The PDK used here is ASAP7 with modified .lib files: the timing, capacitance and power values were changed, while the .lef, .gds and wire RC files are unchanged. All results below are for the modified .lib, and differ from what the original PDK gives.

`config.mk`:
```
export PLATFORM = asap7
export DESIGN_NAME = btn_debounce_reader
export DESIGN_NICKNAME = d
export VERILOG_FILES = /design/src/rtl/btn_pkg.sv /design/src/rtl/btn_channel.sv /design/src/rtl/btn_debounce_reader.sv
export SDC_FILE = /design/constraint.sdc
export NUM_CORES = 1
export LEC_CHECK = 0
export BC_NLDM_LIB_FILES = /design/modified/asap7sc7p5t_AO_RVT_FF_nldm_211120.lib /design/modified/asap7sc7p5t_INVBUF_RVT_FF_nldm_220122.lib /design/modified/asap7sc7p5t_OA_RVT_FF_nldm_211120.lib /design/modified/asap7sc7p5t_SIMPLE_RVT_FF_nldm_211120.lib /design/modified/asap7sc7p5t_SEQ_RVT_FF_nldm_220123.lib
export BUFFER_PORTS_ARGS = -buffer_cell BUFx2_ASAP7_75t_R
export CAP_MARGIN = 20
export CORE_ASPECT_RATIO = 1.1
export CORE_MARGIN = 1.2
export CORE_UTILIZATION = 56
export CORNER = BC
export DETAILED_ROUTE_END_ITERATION = 7
export GPL_TIMING_DRIVEN = 0
export PLACE_DENSITY = 0.79
export SLEW_MARGIN = 0
export SYNTH_ARGS = -nofsm -noshare
export SYNTH_HDL_FRONTEND = slang
export SYNTH_SLANG_ARGS = --single-unit
```
`constraint.sdc`:
```
# times in ps, capacitances in fF
create_clock -name clk -period 320 [get_ports clk]
set_input_delay 64 -clock clk [delete_from_list [all_inputs] [get_ports clk]]
set_output_delay 64 -clock clk [all_outputs]
set_load 2 [all_outputs]
```
`src/rtl/btn_pkg.sv`:
```
// btn_pkg: shared types and helpers for the button debounce reader
//   btn_state_e  per-channel debounce state
//   ms_to_cyc    converts a millisecond interval into clock cycles
package btn_pkg;

    typedef enum logic [1:0] {
        IDLE,
        DB_PRESS,
        HELD,
        DB_RELEASE
    } btn_state_e;

    // Divide before multiplying so large CLK_HZ * ms products cannot overflow.
    function automatic longint ms_to_cyc(input longint hz, input longint ms);
        return hz / 64'sd1000 * ms;
    endfunction

endpackage

```
`src/rtl/btn_channel.sv`:
```
// btn_channel: synchroniser, debounce state machine and hold timer for one button
//   clk        board clock, rising edge
//   rst_n      asynchronous active-low reset
//   i_pressed  raw pin normalised so that 1 = pressed
//   o_level    debounced level, 1 = pressed
//   o_press    one-cycle pulse on an accepted press
//   o_release  one-cycle pulse on an accepted release
//   o_long     one-cycle pulse once per press held long enough
//   Macro BTN_LONG_PRESS_EN compiles in the hold counter and o_long.
module btn_channel
    import btn_pkg::*;
#(
    parameter int DB_CYC   = 4,
    parameter int LONG_CYC = 20
) (
    input  logic clk,
    input  logic rst_n,
    input  logic i_pressed,
    output logic o_level,
    output logic o_press,
    output logic o_release,
    output logic o_long
);

    localparam int DB_W = $clog2(DB_CYC + 1);
    // The cycle spent in IDLE or HELD already counts as the first stable
    // sample, so the counter only covers the remaining DB_CYC-1 samples.
    localparam logic [DB_W-1:0] DB_LAST = DB_W'((DB_CYC > 1) ? DB_CYC - 2 : 0);
    localparam bit DB_ONE = (DB_CYC == 1);

    if (DB_CYC < 1 || LONG_CYC <= DB_CYC) begin : g_bad_cfg
        $error("btn_channel: requires DB_CYC >= 1 and LONG_CYC > DB_CYC");
    end

    logic            r_sync1;
    logic            r_sync2;
    btn_state_e      r_state;
    btn_state_e      w_state_nxt;
    logic [DB_W-1:0] r_db_cnt;
    logic [DB_W-1:0] w_db_nxt;
    logic            r_level;
    logic            w_level_nxt;
    logic            r_press;
    logic            w_press_nxt;
    logic            r_release;
    logic            w_release_nxt;

    always_comb begin
        w_state_nxt   = r_state;
        w_db_nxt      = r_db_cnt;
        w_level_nxt   = r_level;
        w_press_nxt   = 1'b0;
        w_release_nxt = 1'b0;
        case (r_state)
            IDLE: begin
                if (r_sync2 && DB_ONE) begin
                    w_state_nxt = HELD;
                    w_level_nxt = 1'b1;
                    w_press_nxt = 1'b1;
                end else if (r_sync2) begin
                    w_state_nxt = DB_PRESS;
                    w_db_nxt    = '0;
                end
            end
            DB_PRESS: begin
                if (!r_sync2) begin
                    w_state_nxt = IDLE;
                end else if (r_db_cnt == DB_LAST) begin
                    w_state_nxt = HELD;
                    w_level_nxt = 1'b1;
                    w_press_nxt = 1'b1;
                end else begin
                    w_db_nxt = r_db_cnt + 1'b1;
                end
            end
            HELD: begin
                if (!r_sync2 && DB_ONE) begin
                    w_state_nxt   = IDLE;
                    w_level_nxt   = 1'b0;
                    w_release_nxt = 1'b1;
                end else if (!r_sync2) begin
                    w_state_nxt = DB_RELEASE;
                    w_db_nxt    = '0;
                end
            end
            DB_RELEASE: begin
                if (r_sync2) begin
                    w_state_nxt = HELD;
                end else if (r_db_cnt == DB_LAST) begin
                    w_state_nxt   = IDLE;
                    w_level_nxt   = 1'b0;
                    w_release_nxt = 1'b1;
                end else begin
                    w_db_nxt = r_db_cnt + 1'b1;
                end
            end
            default: w_state_nxt = IDLE;
        endcase
    end

    always_ff @(posedge clk or negedge rst_n) begin
        if (!rst_n) begin
            r_sync1   <= 1'b0;
            r_sync2   <= 1'b0;
            r_state   <= IDLE;
            r_db_cnt  <= '0;
            r_level   <= 1'b0;
            r_press   <= 1'b0;
            r_release <= 1'b0;
        end else begin
            r_sync1   <= i_pressed;
            r_sync2   <= r_sync1;
            r_state   <= w_state_nxt;
            r_db_cnt  <= w_db_nxt;
            r_level   <= w_level_nxt;
            r_press   <= w_press_nxt;
            r_release <= w_release_nxt;
        end
    end

    assign o_level   = r_level;
    assign o_press   = r_press;
    assign o_release = r_release;

`ifdef BTN_LONG_PRESS_EN
    localparam int HOLD_W = $clog2(LONG_CYC + 1);
    localparam logic [HOLD_W-1:0] HOLD_MAX  = HOLD_W'(LONG_CYC);
    // Hold counting starts at the press pulse, which already trails the
    // synchronised press by DB_CYC cycles.
    localparam logic [HOLD_W-1:0] HOLD_LONG = HOLD_W'(LONG_CYC - DB_CYC);

    logic [HOLD_W-1:0] r_hold_cnt;
    logic [HOLD_W-1:0] w_hold_nxt;
    logic              r_long;
    logic              w_long_nxt;

    // Saturating at HOLD_MAX (above HOLD_LONG) keeps the long pulse to one
    // per press; the count survives release bounces for the same reason.
    always_comb begin
        w_hold_nxt = r_hold_cnt;
        w_long_nxt = 1'b0;
        if (w_press_nxt) begin
            w_hold_nxt = '0;
        end else if (r_state == HELD && r_hold_cnt != HOLD_MAX) begin
            w_hold_nxt = r_hold_cnt + 1'b1;
            w_long_nxt = (w_hold_nxt == HOLD_LONG);
        end
    end

    always_ff @(posedge clk or negedge rst_n) begin
        if (!rst_n) begin
            r_hold_cnt <= '0;
            r_long     <= 1'b0;
        end else begin
            r_hold_cnt <= w_hold_nxt;
            r_long     <= w_long_nxt;
        end
    end

    assign o_long = r_long;
`else
    assign o_long = 1'b0;
`endif

endmodule

```
`src/rtl/btn_debounce_reader.sv`:
```
// btn_debounce_reader: debounced push-button reader with press/release/long-press pulses
//   clk            board clock, rising edge
//   rst_n          asynchronous active-low reset
//   btn_raw        raw asynchronous button pins
//   btn_level      debounced state per button, 1 = pressed
//   press_pulse    one-cycle pulse per accepted press
//   release_pulse  one-cycle pulse per accepted release
//   long_pulse     one-cycle pulse once per press held >= LONG_MS
//   Macro BTN_LONG_PRESS_EN enables long-press detection; otherwise long_pulse is 0.
module btn_debounce_reader
    import btn_pkg::*;
#(
    parameter int N_BTN       = 3,
    parameter int CLK_HZ      = 27000000,
    parameter int DEBOUNCE_MS = 10,
    parameter int LONG_MS     = 1000,
    parameter int ACTIVE_LOW  = 1
) (
    input  logic             clk,
    input  logic             rst_n,
    input  logic [N_BTN-1:0] btn_raw,
    output logic [N_BTN-1:0] btn_level,
    output logic [N_BTN-1:0] press_pulse,
    output logic [N_BTN-1:0] release_pulse,
    output logic [N_BTN-1:0] long_pulse
);

    localparam int DB_CYC   = int'(ms_to_cyc(longint'(CLK_HZ), longint'(DEBOUNCE_MS)));
    localparam int LONG_CYC = int'(ms_to_cyc(longint'(CLK_HZ), longint'(LONG_MS)));

    logic [N_BTN-1:0] w_pressed;

    assign w_pressed = (ACTIVE_LOW != 0) ? ~btn_raw : btn_raw;

    for (genvar i = 0; i < N_BTN; i++) begin : g_ch
        btn_channel #(
            .DB_CYC   (DB_CYC),
            .LONG_CYC (LONG_CYC)
        ) u_ch (
            .clk       (clk),
            .rst_n     (rst_n),
            .i_pressed (w_pressed[i]),
            .o_level   (btn_level[i]),
            .o_press   (press_pulse[i]),
            .o_release (release_pulse[i]),
            .o_long    (long_pulse[i])
        );
    end

endmodule

```
`asap7_excerpts/config.mk`:
```
# From asap7/config.mk (excerpt)
# The design's config.mk overrides what is set with ?=.
export DONT_USE_CELLS          = *x1p*_ASAP7* *xp*_ASAP7*
export DONT_USE_CELLS          += SDF* ICG*
export IO_PLACER_H             ?= M4
export IO_PLACER_V             ?= M5
export PLACE_DENSITY ?= 0.60
export MIN_ROUTING_LAYER       ?= M2
export MIN_CLK_ROUTING_LAYER   ?= M4
export MAX_ROUTING_LAYER       ?= M7
```
`asap7_excerpts/tech.lef`:
```
# From asap7/lef/asap7_tech_1x_201209.lef (excerpt)
LAYER M2
  TYPE ROUTING ;
  DIRECTION HORIZONTAL ;
  WIDTH 0.018 ;
  PITCH 0.045 0.036 ;
END M2
LAYER M3
  TYPE ROUTING ;
  DIRECTION VERTICAL ;
  PITCH 0.036 ;
  WIDTH 0.018 ;
END M3
LAYER M4
  TYPE ROUTING ;
  DIRECTION HORIZONTAL ;
  PITCH 0.048 ;
  WIDTH 0.024 ;
END M4
LAYER M5
  TYPE ROUTING ;
  DIRECTION VERTICAL ;
  PITCH 0.048 ;
  WIDTH 0.024 ;
END M5
LAYER M6
  TYPE ROUTING ;
  DIRECTION HORIZONTAL ;
  PITCH 0.064 ;
  WIDTH 0.032 ;
END M6
LAYER M7
  TYPE ROUTING ;
  DIRECTION VERTICAL ;
  PITCH 0.064 ;
  WIDTH 0.032 ;
  TYPE ROUTING ;
  DIRECTION VERTICAL ;
END M7
# From asap7/lef/asap7sc7p5t_28_R_1x_220121a.lef (excerpt)
SITE asap7sc7p5t
  CLASS CORE ;
  SIZE 0.054 BY 0.270 ;
END asap7sc7p5t
```
`asap7_excerpts/setRC.tcl`:
```
# From asap7/setRC.tcl (excerpt)
# kohm/um and fF/um, for estimates until the routed wires are extracted.
set_layer_rc -layer M2 -resistance 4.62311E-02 -capacitance 1.84542E-01
set_layer_rc -layer M3 -resistance 3.63251E-02 -capacitance 1.53955E-01
set_layer_rc -layer M4 -resistance 2.03083E-02 -capacitance 1.89434E-01
set_layer_rc -layer M5 -resistance 1.93005E-02 -capacitance 1.71593E-01
set_layer_rc -layer M6 -resistance 1.18619E-02 -capacitance 1.76146E-01
set_layer_rc -layer M7 -resistance 1.25311E-02 -capacitance 1.47030E-01
set_wire_rc -signal -resistance 3.23151E-02 -capacitance 1.73323E-01
set_wire_rc -clock -resistance 5.13971E-02 -capacitance 1.44549E-01
```
`asap7_excerpts/modified/cells.lib`:
```
/* Modified .lib (not the original ASAP7 values) */
/* An excerpt, not the whole library; the values are the modified ones that the flow read. Cells:
   for some kinds of gate, the type with the most instances after synthesis of the first run. Some
   cells of the worst setup path after layout of the first run are included. Delay tables are given
   for some arcs of that path, cut to the rows and columns near its slews and loads. Of an arc's
   conditions, only those that set its delay on the path are kept. Further tables are examples, with
   their first few index points only. Units and nominal conditions, the same in each file, are given
   once. Everything else is left out. */
/* /design/modified/asap7sc7p5t_AO_RVT_FF_nldm_211120.lib (modified) */
library (asap7sc7p5t_AO_RVT_FF_nldm_211120) {
  delay_model : table_lookup;
  capacitive_load_unit (1,ff);
  leakage_power_unit : "1pW";
  time_unit : "1ps";
  voltage_unit : "1V";
  nom_voltage : 0.77;
  lu_table_template (delay_template_7x7_x1) {
    variable_1 : input_net_transition;
    variable_2 : total_output_net_capacitance;
  }
  cell (AO21x1_ASAP7_75t_R) {
    area : 0.08748;
    leakage_power () {
      value : 118.102;
    }
    pin (Y) {
      direction : output;
      function : "(A1 * A2) + (B)";
      timing () {
        related_pin : "A1";
        timing_sense : positive_unate;
        timing_type : combinational;
        cell_rise (delay_template_7x7_x1) {
          index_1 ("5, 10");
          index_2 ("0.72, 1.44");
          values ( \
            "16.2433, 19.2398", \
            "17.3998, 20.4013" \
          );
        }
      }
    }
    pin (A1) {
      direction : input;
      capacitance : 0.520807;
      rise_capacitance : 0.520807;
      fall_capacitance : 0.513741;
    }
    pin (A2) {
      direction : input;
      capacitance : 0.532705;
      rise_capacitance : 0.532705;
      fall_capacitance : 0.532561;
    }
    pin (B) {
      direction : input;
      capacitance : 0.532949;
      rise_capacitance : 0.526527;
      fall_capacitance : 0.532949;
    }
  }
}
/* /design/modified/asap7sc7p5t_INVBUF_RVT_FF_nldm_220122.lib (modified) */
library (asap7sc7p5t_INVBUF_RVT_FF_nldm_211120) {
  lu_table_template (delay_template_7x7_x1) {
    variable_1 : input_net_transition;
    variable_2 : total_output_net_capacitance;
  }
  power_lut_template (power_template_7x7_x1) {
    variable_1 : input_transition_time;
    variable_2 : total_output_net_capacitance;
  }
  cell (BUFx2_ASAP7_75t_R) {
    area : 0.0729;
    leakage_power () {
      value : 166.129;
    }
    pin (Y) {
      direction : output;
      function : "A";
      timing () {
        related_pin : "A";
        timing_sense : positive_unate;
        timing_type : combinational;
        cell_fall (delay_template_7x7_x1) {
          index_1 ("10, 20, 40");
          index_2 ("5.76, 11.52, 23.04");
          values ( \
            "25.0272, 33.2857, 49.3193", \
            "28.7603, 36.9685, 52.9933", \
            "34.7259, 43.0419, 59.0872" \
          );
        }
      }
    }
    pin (A) {
      direction : input;
      capacitance : 0.490486;
      rise_capacitance : 0.490486;
      fall_capacitance : 0.4902;
    }
  }
  cell (INVx1_ASAP7_75t_R) {
    area : 0.04374;
    leakage_power () {
      value : 45.9888;
    }
    pin (Y) {
      direction : output;
      function : "!A";
      timing () {
        related_pin : "A";
        timing_sense : negative_unate;
        timing_type : combinational;
        cell_rise (delay_template_7x7_x1) {
          index_1 ("5, 10");
          index_2 ("0.72, 1.44");
          values ( \
            "6.48656, 8.95298", \
            "8.33247, 11.0532" \
          );
        }
      }
      internal_power () {
        related_pin : "A";
        rise_power (power_template_7x7_x1) {
          index_1 ("5, 10");
          index_2 ("0.72, 1.44");
          values ( \
            "0.176409, 0.181685", \
            "0.169851, 0.173027" \
          );
        }
      }
    }
    pin (A) {
      direction : input;
      capacitance : 0.499113;
      rise_capacitance : 0.499085;
      fall_capacitance : 0.499113;
    }
  }
}
/* /design/modified/asap7sc7p5t_OA_RVT_FF_nldm_211120.lib (modified) */
library (asap7sc7p5t_OA_RVT_FF_nldm_211120) {
  lu_table_template (delay_template_7x7_x1) {
    variable_1 : input_net_transition;
    variable_2 : total_output_net_capacitance;
  }
  cell (OAI21x1_ASAP7_75t_R) {
    area : 0.11664;
    leakage_power () {
      value : 130.036;
    }
    pin (Y) {
      direction : output;
      function : "(!A1 * !A2) + (!B)";
      timing () {
        related_pin : "A1";
        timing_sense : negative_unate;
        timing_type : combinational;
        cell_rise (delay_template_7x7_x1) {
          index_1 ("5, 10");
          index_2 ("0.72, 1.44");
          values ( \
            "10.5975, 13.2607", \
            "12.69, 15.3114" \
          );
        }
      }
    }
    pin (A1) {
      direction : input;
      capacitance : 1.21443;
      rise_capacitance : 1.21443;
      fall_capacitance : 1.20042;
    }
    pin (A2) {
      direction : input;
      capacitance : 1.05734;
      rise_capacitance : 1.05606;
      fall_capacitance : 1.05734;
    }
    pin (B) {
      direction : input;
      capacitance : 1.35131;
      rise_capacitance : 1.3507;
      fall_capacitance : 1.35131;
    }
  }
}
/* /design/modified/asap7sc7p5t_SIMPLE_RVT_FF_nldm_211120.lib (modified) */
library (asap7sc7p5t_SIMPLE_RVT_FF_nldm_250407) {
  lu_table_template (delay_template_7x7) {
    variable_1 : input_net_transition;
    variable_2 : total_output_net_capacitance;
  }
  power_lut_template (power_template_7x7) {
    variable_1 : input_transition_time;
    variable_2 : total_output_net_capacitance;
  }
  cell (AND2x2_ASAP7_75t_R) {
    area : 0.08748;
    pin (Y) {
      direction : output;
      function : "(A * B)";
      timing () {
        related_pin : "B";
        timing_sense : positive_unate;
        timing_type : combinational;
        cell_rise (delay_template_7x7) {
          index_1 ("5, 10, 20");
          index_2 ("1.44, 2.88");
          values ( \
            "23.2842, 27.3024", \
            "25.6118, 29.6126", \
            "29.8784, 33.8771" \
          );
        }
      }
    }
    pin (A) {
      direction : input;
      capacitance : 0.548561;
      rise_capacitance : 0.548561;
      fall_capacitance : 0.537609;
    }
    pin (B) {
      direction : input;
      capacitance : 0.559701;
      rise_capacitance : 0.558855;
      fall_capacitance : 0.559701;
    }
  }
  cell (AND3x1_ASAP7_75t_R) {
    area : 0.08748;
    cell_leakage_power : 99.3027;
    leakage_power () {
      value : 99.3027;
    }
    pin (Y) {
      direction : output;
      function : "(A * B * C)";
      internal_power () {
        related_pin : "C";
        rise_power (power_template_7x7) {
          index_1 ("5, 10");
          index_2 ("0.72, 1.44");
          values ( \
            "0.467141, 0.479827", \
            "0.453367, 0.465916" \
          );
        }
      }
    }
    pin (A) {
      direction : input;
      capacitance : 0.633722;
      rise_capacitance : 0.632849;
      fall_capacitance : 0.633722;
    }
    pin (B) {
      direction : input;
      capacitance : 0.594074;
      rise_capacitance : 0.594074;
      fall_capacitance : 0.583238;
    }
    pin (C) {
      direction : input;
      capacitance : 0.626054;
      rise_capacitance : 0.626054;
      fall_capacitance : 0.614474;
    }
  }
  cell (NAND2x1_ASAP7_75t_R) {
    area : 0.08748;
    cell_leakage_power : 132.901;
    leakage_power () {
      value : 132.901;
    }
    pin (Y) {
      direction : output;
      function : "(!A) + (!B)";
      timing () {
        related_pin : "A";
        timing_sense : negative_unate;
        timing_type : combinational;
        cell_rise (delay_template_7x7) {
          index_1 ("5, 10, 20");
          index_2 ("0.72, 1.44, 2.88");
          values ( \
            "11.1671, 14.0504, 19.655", \
            "13.5273, 16.4278, 22.0706", \
            "17.7038, 21.1549, 27.0202" \
          );
        }
      }
    }
    pin (A) {
      direction : input;
      capacitance : 0.787655;
      rise_capacitance : 0.787655;
      fall_capacitance : 0.763076;
    }
    pin (B) {
      direction : input;
      capacitance : 0.788801;
      rise_capacitance : 0.787626;
      fall_capacitance : 0.788801;
    }
  }
  cell (NOR2x1_ASAP7_75t_R) {
    area : 0.08748;
    cell_leakage_power : 81.6538;
    leakage_power () {
      value : 81.6538;
    }
    pin (Y) {
      direction : output;
      function : "(!A * !B)";
      timing () {
        related_pin : "A";
        timing_sense : negative_unate;
        timing_type : combinational;
        cell_rise (delay_template_7x7) {
          index_1 ("5, 10, 20");
          index_2 ("0.72, 1.44, 2.88");
          values ( \
            "6.52121, 8.33682, 11.8879", \
            "7.69256, 9.56612, 13.135", \
            "9.20163, 11.4354, 15.401" \
          );
        }
      }
    }
    pin (A) {
      direction : input;
      capacitance : 1.02407;
      rise_capacitance : 0.989585;
      fall_capacitance : 1.02407;
    }
    pin (B) {
      direction : input;
      capacitance : 1.03794;
      rise_capacitance : 1.03794;
      fall_capacitance : 1.0361;
    }
  }
  cell (OR3x1_ASAP7_75t_R) {
    area : 0.08748;
    cell_leakage_power : 82.9996;
    leakage_power () {
      value : 82.9996;
    }
    pin (Y) {
      direction : output;
      function : "(A) + (B) + (C)";
    }
    pin (A) {
      direction : input;
      capacitance : 0.53603;
      rise_capacitance : 0.53603;
      fall_capacitance : 0.535023;
    }
    pin (B) {
      direction : input;
      capacitance : 0.502813;
      rise_capacitance : 0.493197;
      fall_capacitance : 0.502813;
    }
    pin (C) {
      direction : input;
      capacitance : 0.52994;
      rise_capacitance : 0.519194;
      fall_capacitance : 0.52994;
    }
  }
  cell (OR4x1_ASAP7_75t_R) {
    area : 0.10206;
    pin (Y) {
      direction : output;
      function : "(A) + (B) + (C) + (D)";
      timing () {
        related_pin : "D";
        timing_sense : positive_unate;
        timing_type : combinational;
        cell_fall (delay_template_7x7) {
          index_1 ("10, 20, 40");
          index_2 ("2.88, 5.76");
          values ( \
            "38.9275, 48.0388", \
            "40.6685, 49.7633", \
            "43.5499, 52.7223" \
          );
        }
      }
    }
    pin (A) {
      direction : input;
      capacitance : 0.538683;
      rise_capacitance : 0.538683;
      fall_capacitance : 0.537412;
    }
    pin (B) {
      direction : input;
      capacitance : 0.503189;
      rise_capacitance : 0.493758;
      fall_capacitance : 0.503189;
    }
    pin (C) {
      direction : input;
      capacitance : 0.502114;
      rise_capacitance : 0.491726;
      fall_capacitance : 0.502114;
    }
    pin (D) {
      direction : input;
      capacitance : 0.516963;
      rise_capacitance : 0.505669;
      fall_capacitance : 0.516963;
    }
  }
  cell (OR4x2_ASAP7_75t_R) {
    area : 0.11664;
    pin (Y) {
      direction : output;
      function : "(A) + (B) + (C) + (D)";
      timing () {
        related_pin : "B";
        timing_sense : positive_unate;
        timing_type : combinational;
        cell_fall (delay_template_7x7) {
          index_1 ("20, 40, 80");
          index_2 ("2.88, 5.76, 11.52");
          values ( \
            "41.6455, 47.6772, 57.5611", \
            "46.7585, 52.7748, 62.6986", \
            "55.0621, 61.2811, 71.3838" \
          );
        }
      }
    }
    pin (A) {
      direction : input;
      capacitance : 0.538701;
      rise_capacitance : 0.538701;
      fall_capacitance : 0.53776;
    }
    pin (B) {
      direction : input;
      capacitance : 0.503455;
      rise_capacitance : 0.493864;
      fall_capacitance : 0.503455;
    }
    pin (C) {
      direction : input;
      capacitance : 0.50158;
      rise_capacitance : 0.491579;
      fall_capacitance : 0.50158;
    }
    pin (D) {
      direction : input;
      capacitance : 0.516366;
      rise_capacitance : 0.505131;
      fall_capacitance : 0.516366;
    }
  }
  cell (TIEHIx1_ASAP7_75t_R) {
    area : 0.04374;
    cell_leakage_power : 1.54807;
    leakage_power () {
      value : 1.54807;
    }
    pin (H) {
      direction : output;
      function : "1";
    }
  }
  cell (XNOR2x2_ASAP7_75t_R) {
    area : 0.16038;
    pin (Y) {
      direction : output;
      function : "(A * B) + (!A * !B)";
      timing () {
        related_pin : "B";
        timing_sense : negative_unate;
        timing_type : combinational;
        when : "!A";
        cell_fall (delay_template_7x7) {
          index_1 ("40, 80, 160");
          index_2 ("1.44, 2.88, 5.76");
          values ( \
            "35.4666, 38.4701, 43.4114", \
            "39.7951, 42.7759, 47.738", \
            "45.432, 48.4401, 53.4204" \
          );
        }
      }
    }
    pin (A) {
      direction : input;
      capacitance : 1.0606;
      rise_capacitance : 1.05431;
      fall_capacitance : 1.0606;
    }
    pin (B) {
      direction : input;
      capacitance : 0.994053;
      rise_capacitance : 0.994053;
      fall_capacitance : 0.899853;
    }
  }
  cell (XOR2x2_ASAP7_75t_R) {
    area : 0.16038;
    cell_leakage_power : 179.801;
    leakage_power () {
      value : 179.801;
    }
    pin (Y) {
      direction : output;
      function : "(A * !B) + (!A * B)";
    }
    pin (A) {
      direction : input;
      capacitance : 0.975909;
      rise_capacitance : 0.900345;
      fall_capacitance : 0.975909;
    }
    pin (B) {
      direction : input;
      capacitance : 1.06011;
      rise_capacitance : 1.06011;
      fall_capacitance : 1.0537;
    }
  }
}
/* /design/modified/asap7sc7p5t_SEQ_RVT_FF_nldm_220123.lib (modified) */
library (asap7sc7p5t_SEQ_RVT_FF_nldm_220123) {
  lu_table_template (delay_template_7x7) {
    variable_1 : input_net_transition;
    variable_2 : total_output_net_capacitance;
  }
  power_lut_template (passive_power_template_7x1) {
    variable_1 : input_transition_time;
  }
  cell (DFFASRHQNx1_ASAP7_75t_R) {
    area : 0.37908;
    leakage_power () {
      value : 387.062;
    }
    pin (QN) {
      direction : output;
      function : "IQN";
      timing () {
        related_pin : "CLK";
        timing_sense : non_unate;
        timing_type : rising_edge;
        cell_rise (delay_template_7x7) {
          index_1 ("20, 40");
          index_2 ("2.88, 5.76, 11.52");
          values ( \
            "83.3928, 99.3632, 126.578", \
            "89.8745, 105.844, 133.047" \
          );
        }
      }
    }
    pin (CLK) {
      direction : input;
      capacitance : 0.488057;
      rise_capacitance : 0.488057;
      fall_capacitance : 0.487869;
      internal_power () {
        when : "(!D * !RESETN * !SETN * !QN)";
        rise_power (passive_power_template_7x1) {
          index_1 ("5, 10, 20");
          values ( \
            "0.364605, 0.359329, 0.354219" \
          );
        }
      }
    }
    pin (D) {
      direction : input;
      capacitance : 0.604726;
      rise_capacitance : 0.604726;
      fall_capacitance : 0.601896;
    }
    pin (RESETN) {
      direction : input;
      capacitance : 0.778822;
      rise_capacitance : 0.778822;
      fall_capacitance : 0.776294;
    }
    pin (SETN) {
      direction : input;
      capacitance : 1.12953;
      rise_capacitance : 1.12725;
      fall_capacitance : 1.12953;
    }
    ff (IQN,IQNN) {
      clear : "!SETN";
      clocked_on : "CLK";
      next_state : "!D";
      preset : "!RESETN";
    }
  }
}
```
Results with the modified .lib:
* After elaboration in Yosys (flattened, before gate mapping)
Index checks and enable logic that the tools add are counted. W data, S select, Z words.
Word-level totals: bits in writable memories 0, memories kept 0, output and inout port bits 12, logic and storage cells 145, input port bits 5, bits in latches 0, bits in registers 78, memory bits (read-only) 0
Operators by class: reductions and logical operators 15, multiplexer cells 69, divide/modulo/power cells 0, shift-type cells 0, equality and inequality tests 36, $mul 0, bitwise operators 1, add/subtract/negate cells 3, magnitude comparators 0
Operator list (count):
- $mux W19 | 15
- $pmux W19 S4 | 3
- $add A19 B1 Y19 const B | 3
- $eq A19 B19 Y1 const B | 3
- $mux W2 | 18
- $mux W1 | 27
- $ne A2 B1 Y1 const B | 12
- $pmux W2 S4 | 3
- $reduce_and A4 Y1 | 6
- $reduce_and A5 Y1 | 3
- $eq A2 B2 Y1 const B | 6
- $ne A2 B2 Y1 const B | 6
- $ne A3 B1 Y1 const B | 3
- $ne A3 B3 Y1 const B | 3
- $eq A2 B1 Y1 const B | 3
- $logic_not A2 Y1 | 3
- $pmux W1 S2 | 3
- $reduce_bool A2 Y1 | 3
- $not A3 Y3 | 1

* Logic depth before layout (Yosys ltp)
Gate-level depths: netlist of the first run.
word-level depth 4, depth in mapped cells 7, gate-level depth less buffers 5

* By module
A second synthesis of the first run with hierarchy kept.
Second synthesis, totals: cell total of the unflattened synthesis 522, area, all modules 71.413 um2
Modules (own cells, without submodules):
- btn_channel at g_ch[0].u_ch ... | area each 23.561 um2, instances 2, sequential area each 9.856 um2, cells each 171
- btn_channel at g_ch[2].u_ch | area each 24.072 um2, instances 1, sequential area each 9.856 um2, cells each 177
- btn_debounce_reader | area each 0.219 um2, instances 1, sequential area each 0.000 um2, cells each 3

* Worst setup path before layout of the first run
Ideal clock, no wire load.
path type flip-flop to flip-flop, start register g_ch[2].u_ch.r_state[1], end register g_ch[2].u_ch.r_db_cnt[11], stages on the path, launching flop included 7, data arrival time 281.0 ps, slack 14.3 ps, path buffers 1, cell sequence DFFASRHQNx1 > XNOR2x2 > BUFx2 > OR4x2 > OR4x1 > XOR2x2 > AND2x2
On the way: word-level cells in the longest chain between the ends 3, elaborated cells between the ends (all ways) 10, those cells by class eq/ne (7); mux (1); reduce/logical (2)
Ends and longest elaborated chain:
- from (decl) | RTL line btn_channel.sv:37 | btn_state_e r_state;
- from (signal assigned) | RTL line btn_channel.sv:113 | r_state <= w_state_nxt;
- $eq A2 B2 Y1 (tied with other cells) | RTL line btn_channel.sv:54 | case (r_state)
- $ne A2 B2 Y1 (no source line) or $ne A2 B1 Y1 (tied branches)
- $reduce_and A4 Y1 (no source line)
- to (signal assigned) | RTL line btn_channel.sv:114 | r_db_cnt <= w_db_nxt;
- to (decl) | RTL line btn_channel.sv:39 | logic [DB_W-1:0] r_db_cnt;
Several ways; a longest one is shown, not always the timed one. A chain may end at the register's enable or synchronous reset.

* Final worst setup path of the first run
start register g_ch[2].u_ch.r_sync2, end register g_ch[2].u_ch.r_db_cnt[11]
On the way: word-level cells in the longest chain between the ends 2, elaborated cells between the ends (all ways) 5, those cells by class eq/ne (4); reduce/logical (1)
Ends and longest elaborated chain:
- from (decl) | RTL line btn_channel.sv:36 | logic r_sync2;
- from (signal assigned) | RTL line btn_channel.sv:112 | r_sync2 <= r_sync1;
- $ne A2 B2 Y1 (no source line) or $ne A2 B1 Y1 (tied branches)
- $reduce_and A4 Y1 (no source line) *
Every way passes the cells marked *; elsewhere a longest branch is shown, timed or not.

* The excerpt's cells in the synthesized netlist of the first run
Cells by type:
- DFFASRHQNx1 | count 78, area 29.568 um2
- INVx1 | count 68, area 2.974 um2
- AND3x1 | count 35, area 3.062 um2
- NAND2x1 | count 32, area 2.799 um2
- OR3x1 | count 30, area 2.624 um2
- OR4x1 | count 28, area 2.858 um2
- BUFx2 | count 25, area 1.822 um2
- OAI21x1 | count 14, area 1.633 um2
- AO21x1 | count 14, area 1.225 um2
- NOR2x1 | count 14, area 1.225 um2
- AND2x2 | count 13, area 1.137 um2
- XOR2x2 | count 6, area 0.962 um2
- XNOR2x2 | count 4, area 0.642 um2
- OR4x2 | count 1, area 0.117 um2
- TIEHIx1 | count 1, area 0.044 um2
- types not in the excerpt (25) | count 91, area 10.541 um2
- all cells | count 454, area 63.233 um2

* Cell delays on the worst setup path of the routed design of the first run
Loads are pin plus wire capacitance. Wire resistance can move a delay away from a plain table lookup.
Launch: path type flip-flop to flip-flop, launch clock arrival 56.0 ps
Arcs:
- DFFASRHQNx1 | timing arc CLK -> QN, transitions rise -> rise, wire delay to the input 0.0 ps, slew at the input 22.5 ps, output load 3.45 fF, cell delay 87.2 ps, arrival at the output 143.2 ps
- XNOR2x2 | timing arc B -> Y, transitions rise -> fall, wire delay to the input 0.2 ps, slew at the input 51.4 ps, output load 1.32 fF, cell delay 36.4 ps, arrival at the output 179.9 ps
- BUFx2 | timing arc A -> Y, transitions fall -> fall, wire delay to the input 0.1 ps, slew at the input 10.4 ps, output load 6.86 fF, cell delay 26.0 ps, arrival at the output 205.9 ps
- OR4x2 | timing arc B -> Y, transitions fall -> fall, wire delay to the input 1.7 ps, slew at the input 25.9 ps, output load 3.20 fF, cell delay 43.7 ps, arrival at the output 251.3 ps
- OR4x1 | timing arc D -> Y, transitions fall -> fall, wire delay to the input 0.3 ps, slew at the input 20.0 ps, output load 2.99 fF, cell delay 40.9 ps, arrival at the output 292.5 ps
- XOR2x2 | timing arc B -> Y, transitions fall -> rise, wire delay to the input 0.2 ps, slew at the input 26.0 ps, output load 0.72 fF, cell delay 33.2 ps, arrival at the output 325.9 ps
- AND2x2 | timing arc B -> Y, transitions rise -> rise, wire delay to the input 0.1 ps, slew at the input 8.6 ps, output load 0.74 fF, cell delay 23.0 ps, arrival at the output 349.0 ps
At the end point: data arrival time 349.0 ps, data required time 356.5 ps, slack 7.5 ps

Results with the modified .lib:
==> run metrics, run 1 <==
IO Port Bufs=13; final WL=1038 microns; Worst Tran Pin Value=roughly 96 ps; Worst-path clk slew=about 22 ps; # IOs=17; H-tree depth=3; reg2reg end=g_ch[2].u_ch.r_db_cnt[11]; mapped cell area=roughly 63 sq um; Pins Over Slew Limit=0; diodes inserted=0; P&R area growth vs syn=16.53%; R2R depth=6; post-route DRC violation count=0; Final Hold Fails=0; worst hold slack=about 11 ps; Synth Instances=454; RD Place Congestion=0.5647; area of placed instances=69.97 sq um; Leakage Power=approximately 57 nW; average size of a mapped cell=around 0.14 sq um; CTS Root Cell=BUFx4; run status=finished clean; max_cap viols=0; most frequent cells in the layout=DFFASRHQNx1, TIEHIx1, INVx1; Design Area, Final=between 70 and 80 sq um; CP Max Fanout=10; final setup violation count=0; largest cells by area after synthesis=DFFASRHQNx1, AND3x1, INVx1; die area=between 150 and 200 sq um; vias in the first global route=4,128; largest net degree at the start of global routing=79; RSZ-0062 raised after global routing=no; CORE AREA=108.5 sq um; DP HPWL=roughly 730 microns; clock sink total=78; CTS tree=done; Layout Skew=3.927 ps; library cells used by synthesis=40; share of post-route cells with drive strength above 1=23.17%; top-area cell type share of the netlist area=a little under half; starting density of the core=58.29%; worst r2r src=g_ch[2].u_ch.r_sync2; min Tclk post-route=between 300 and 400 ps; Slew headroom=between 70% and 80%; first-pass GRT wire length=between 1500 and 2000 microns; Final Cycle Share=a little over nine tenths; via count=~4,400; Final Net Count=574; CP arrival=349 ps; YS warnings=1; Yosys top cell by area=DFFASRHQNx1; Reg2Reg Setup Slack=8 ps; sequential-to-total area share from yosys stat=46.76%; Setup Total Neg Slack=0 ps; Via density=~6.8; gr usage total=under 10%; Antenna Nets Post-Route=0; Peak supply drop=~0.004 V; critical setup path kind=reg -> reg; Worst Setup End Kind=flop; Avg WL per Cell=approximately 1.6 microns; initial DRC count=114; Rows=40; critical path launch point type=flop; Hold Crit Class=in -> async; critical path required time=357 ps; post-synthesis register bit count=78; Clock Latency Late Sink=roughly 57 ps; Fmax=roughly 3200 MHz; total power=roughly 0.64 mW; maximum buffer depth of the clock tree=2; DRT Pass-1 Iters=4; power density cells=between 8000 and 9000 nW/um^2; Die X=~13 microns; CTS Buf Count=9; gr ovfl total=0; die height=13.54 microns
cell usage after synthesis (all sizes together):
| cell | n |
|---|---|
| TIEHI | 1 |
| AO21 | 14 |
| OR5 | 11 |
| AOI21 | 6 |
| AOI22 | 1 |
| OAI22 | 1 |
| DFFASRHQN | 78 |
| AO221 | 1 |
| NOR2 | 14 |
| XOR2 | 6 |
| OR4 | 29 |
| AND4 | 10 |
| AND3 | 37 |
| OA211 | 8 |
| OR2 | 14 |
| NAND3 | 1 |
| NOR3 | 2 |
| BUF | 32 |
| AND5 | 7 |
| INV | 68 |
| XNOR2 | 5 |
| AO31 | 2 |
| NAND2 | 32 |
| AO22 | 3 |
| OA21 | 6 |
| AO32 | 4 |
| OAI21 | 14 |
| AND2 | 14 |
| OR3 | 32 |
| TIELO | 1 |
layer usage:
metal / up-vias / routed length [microns] / GRT usage (%) / share of wire, %
M6: 0 / 0 / 0 / 0
M7: - / 0 / 0 / 0
M2: 2454 / 383 / 17.47 / 37
M5: 0 / 22 / 2.431 / 2.1
M1: 1700 / - / - / -
M4: 28 / 87 / 1.855 / 8.4
M3: 257 / 544 / 16.29 / 52
layout make-up:
class	count	area, sq um
Fill cell	582	34.79
Sequential cell	78	29.57
Multi-Input combinational cell	274	28.02
Tie cell	81	3.543
Inverter	68	2.974
Buffer	32	2.581
Timing Repair Buffer	25	2.406
Tap cell	80	2.333
Clock inverter	7	1.341
Clock buffer	9	0.9185
how the worst max path moves through the flow:
| stage | endpoint | cells after the start | start | slack (ps) |
|---|---|---|---|---|
| 2_1_floorplan | g_ch[2].u_ch.r_db_cnt[11] | 6 | g_ch[2].u_ch.r_state[1] | 14 |
| 3_3_place_gp | g_ch[2].u_ch.r_db_cnt[11] | 6 | g_ch[2].u_ch.r_state[1] | 4 |
| 3_5_place_dp | g_ch[0].u_ch.r_db_cnt[16] | 5 | g_ch[0].u_ch.r_db_cnt[1] | 4 |
| 4_1_cts | g_ch[2].u_ch.r_db_cnt[11] | 5 | g_ch[2].u_ch.r_db_cnt[2] | 3 |
| 5_1_grt | g_ch[2].u_ch.r_db_cnt[11] | 6 | g_ch[2].u_ch.r_sync2 | 0.09 |
| 6_report | g_ch[2].u_ch.r_db_cnt[11] | 6 | g_ch[2].u_ch.r_sync2 | 8 |
critical path: stages (launching register included):
cell and delay (ps):
DFFASRHQNx1 87, XNOR2x2 36, BUFx2 26, OR4x2 44, OR4x1 41, XOR2x2 33, AND2x2 23
through the flow:
step	setup WS [ps]	cells	util (%)
global route	0.08882	654	67.93
global placement	4.220	626	64.50
floorplan	14.25	533	-
CTS	3.124	645	66.81
finish	7.500	654	67.93
detailed placement	3.687	626	64.50
state kept, by name, indices dropped and copies added, names as in the netlist:
name	cells
g_ch.u_ch.o_level	3
g_ch.u_ch.o_press	3
g_ch.u_ch.o_release	3
g_ch.u_ch.r_db_cnt	57
g_ch.u_ch.r_state	6
g_ch.u_ch.r_sync1	3
g_ch.u_ch.r_sync2	3
cells by family (layout without fill, tap and decap cells):
kind of cell    after synthesis  after routing  synth area share [%]
xor+xnor                     11             11                 2.813
other cells                   2             81                0.1383
flops                        78             78                 46.76
simple gates                203            203                 30.62
compound gates               60             60                 10.88
buf+inv                     100            141                 8.785
repair_timing:
item                                    in CTS  in global routing
endpoints found under the hold margin        1                  9
setup buffers                                2                  4
resized for setup                            0                  0
endpoints found under the setup margin       2                  2
hold buffers                                 1                  3
power breakdown:
part           switching [mW]  internal, mW  leakage, nW
Combinational          0.0571        0.0639         38.7
Sequential             0.0127         0.259         16.3
Clock                   0.136         0.107         2.09
Total                   0.206         0.430         57.1
Power figures use the tool's default switching activity.
==> run 2: changes to the inputs <==
--- a/config.mk
+++ b/config.mk
@@ -14,6 +14,7 @@
 export CORNER = BC
 export DETAILED_ROUTE_END_ITERATION = 7
 export GPL_TIMING_DRIVEN = 0
+export MAX_ROUTING_LAYER = M5
 export PLACE_DENSITY = 0.79
 export SLEW_MARGIN = 0
 export SYNTH_ARGS = -nofsm -noshare
Results with the modified .lib:
==> run 2 against run 1 <==
  * Largest cell class unchanged
  * Final area is the same
  * Core utilization is the same
  * Combinational power is essentially flat
  * Register-to-register slack is essentially flat
  * Highest routed layer unchanged
  * Clock skew is essentially flat
  * Clock power is essentially flat
  * Final cell count is the same
  * Worst hold slack gained 0.19 ps
  * First-iteration DRC count shrank 32%
  * Via count shrank 0.20%
  * Sequential share of layout area is the same
==> run metrics, run 2 (synthesis gave the netlist of run 1 again) <==
Final Net Count=574; Final Hold Fails=0; Layout Skew=3.918 ps; post-route DRC violation count=0; critical path launch point type=flop; H-tree depth=3; IO Port Bufs=13; CP Max Fanout=10; Peak supply drop=a little over 0.004 V; vias in the first global route=4,124; Final Cycle Share=97.67%; share of post-route cells with drive strength above 1=between 20% and 30%; register area=29.57 sq um; # IOs=17; largest net degree at the start of global routing=between 70 and 80; Pins Over Slew Limit=0; CTS tree=done; Clock Latency Late Sink=around 57 ps; RD Place Congestion=roughly 0.64; FILL cells=about 580; max reg flops=57; die area=~170 sq um; final cell count without fillers=~650; placed insts=approximately 630; DP HPWL=725.6 microns; gr ovfl total=0; Fmax=3200 MHz; DRT Pass-1 Iters=4; Leakage Power=between 50 and 60 nW; CTS Buf Count=9; via count=around 4,400; Setup Total Neg Slack=0 ps; Avg WL per Cell=roughly 1.6 microns; wl on M2=between 300 and 400 microns; most frequent cells in the layout=DFFASRHQNx1, TIEHIx1, INVx1; CP arrival=between 300 and 400 ps; top flop regs=g_ch.u_ch.r_db_cnt: 57 flops, g_ch.u_ch.r_state: 6 flops; P&R area growth vs syn=16.53%; min Tclk post-route=approximately 310 ps; critical setup path kind=reg -> reg; maximum buffer depth of the clock tree=2; final WL=a little over 1000 microns; die height=between 10 and 15 microns; worst hold slack=11.56 ps; Worst-path clk slew=approximately 22 ps; clock sink total=slightly below 80; final setup violation count=0; Hold Crit Class=in -> async; Rows=40; Worst Tran Pin Value=a little under 100 ps; starting density of the core=between 50% and 60%; RSZ-0062 raised after global routing=no; Post-CTS Resized=0; CORE AREA=about 110 sq um; Die X=approximately 13 microns; Worst Setup End Kind=flop; power density cells=8627 nW/um^2; diodes inserted=0; CTS Root Cell=BUFx4; Multi-input gate area=about 28 sq um; Via density=6.774; max_cap viols=0; run status=finished clean; Antenna Nets Post-Route=0; M3 WL=541 microns; M4 wire len=77 microns; critical path required time=357 ps; Most flops, register=g_ch.u_ch.r_db_cnt; Slew headroom=between 60% and 70%; gr usage total=~10%; initial DRC count=a little under 80; first-pass GRT wire length=1784 microns
-- run 2: cell counts in the layout (fill, tap and decap cells not counted) --
No cell type changed its count.
-- run 2: cell type report --
| cell class | count | share of cell area, % |
|---|---|---|
| Buffer | 32 | 3.502 |
| Tap cell | 80 | 3.166 |
| Clock inverter | 7 | 1.820 |
| Sequential cell | 78 | 40.13 |
| Inverter | 68 | 4.036 |
| Timing Repair Buffer | 25 | 3.265 |
| Tie cell | 81 | 4.808 |
| Multi-Input combinational cell | 274 | 38.03 |
| Clock buffer | 9 | 1.247 |
-- run 2: worst paths after layout --
check                           slack (ps)                   endpoint                  from  cells past startpoint
worst min-delay path                    12       g_ch[2].u_ch.o_press                 rst_n                      2
worst max-delay path                     7  g_ch[2].u_ch.r_db_cnt[11]  g_ch[2].u_ch.r_sync2                      6
worst min register to register          50       g_ch[0].u_ch.r_sync2  g_ch[0].u_ch.r_sync1                      1
min in group clk                        14       g_ch[1].u_ch.r_sync1            btn_raw[1]                      3
max in group asynchronous              228   g_ch[1].u_ch.r_db_cnt[1]                 rst_n                      3
worst max register to register           7  g_ch[2].u_ch.r_db_cnt[11]  g_ch[2].u_ch.r_sync2                      6
-- run 2: repair_timing --
action	4_1_cts	5_1_grt
setup endpoints to repair	2	2
endpoints found under the hold margin	1	9
setup buffers	2	4
hold buffers	1	3
-- run 2: power by group --
part / internal, mW / switching [mW] / total (mW)
clock network: 0.107 / 0.136 / 0.243
logic: 0.0639 / 0.0571 / 0.121
registers: 0.259 / 0.0127 / 0.272
-- run 2: per-stage QoR --
| step | setup WS [ps] | utilization, % | power (mW) | area (sq um) |
|---|---|---|---|---|
| detailed placement | 3.657 | 64.50 | 0.3824 | 69.97 |
| finish | 7.458 | 67.93 | 0.6357 | 73.69 |
| floorplan | 14.25 | - | 0.3653 | 66.69 |
| global placement | 4.180 | 64.50 | 0.3807 | 69.97 |
| global route | 0.6708 | 67.93 | 0.6572 | 73.69 |
| CTS | 3.089 | 66.81 | 0.6230 | 72.48 |
-- run 2: worst max-delay path, stage by stage (launching register included) --
cell         delay [ps]
DFFASRHQNx1          87
XNOR2x2              36
BUFx2                26
OR4x2                44
OR4x1                41
XOR2x2               33
AND2x2               23
-- run 2: routing by layer --
layer  global-route usage, %  part of all wire, %  up-vias
M1                         -                    -     1700
M5                     2.407                  2.0        0
M3                     16.31                   52      244
M7                         -                    0        -
M2                     17.58                   38     2460
M6                         -                    0        0
M4                     1.734                  7.4       26
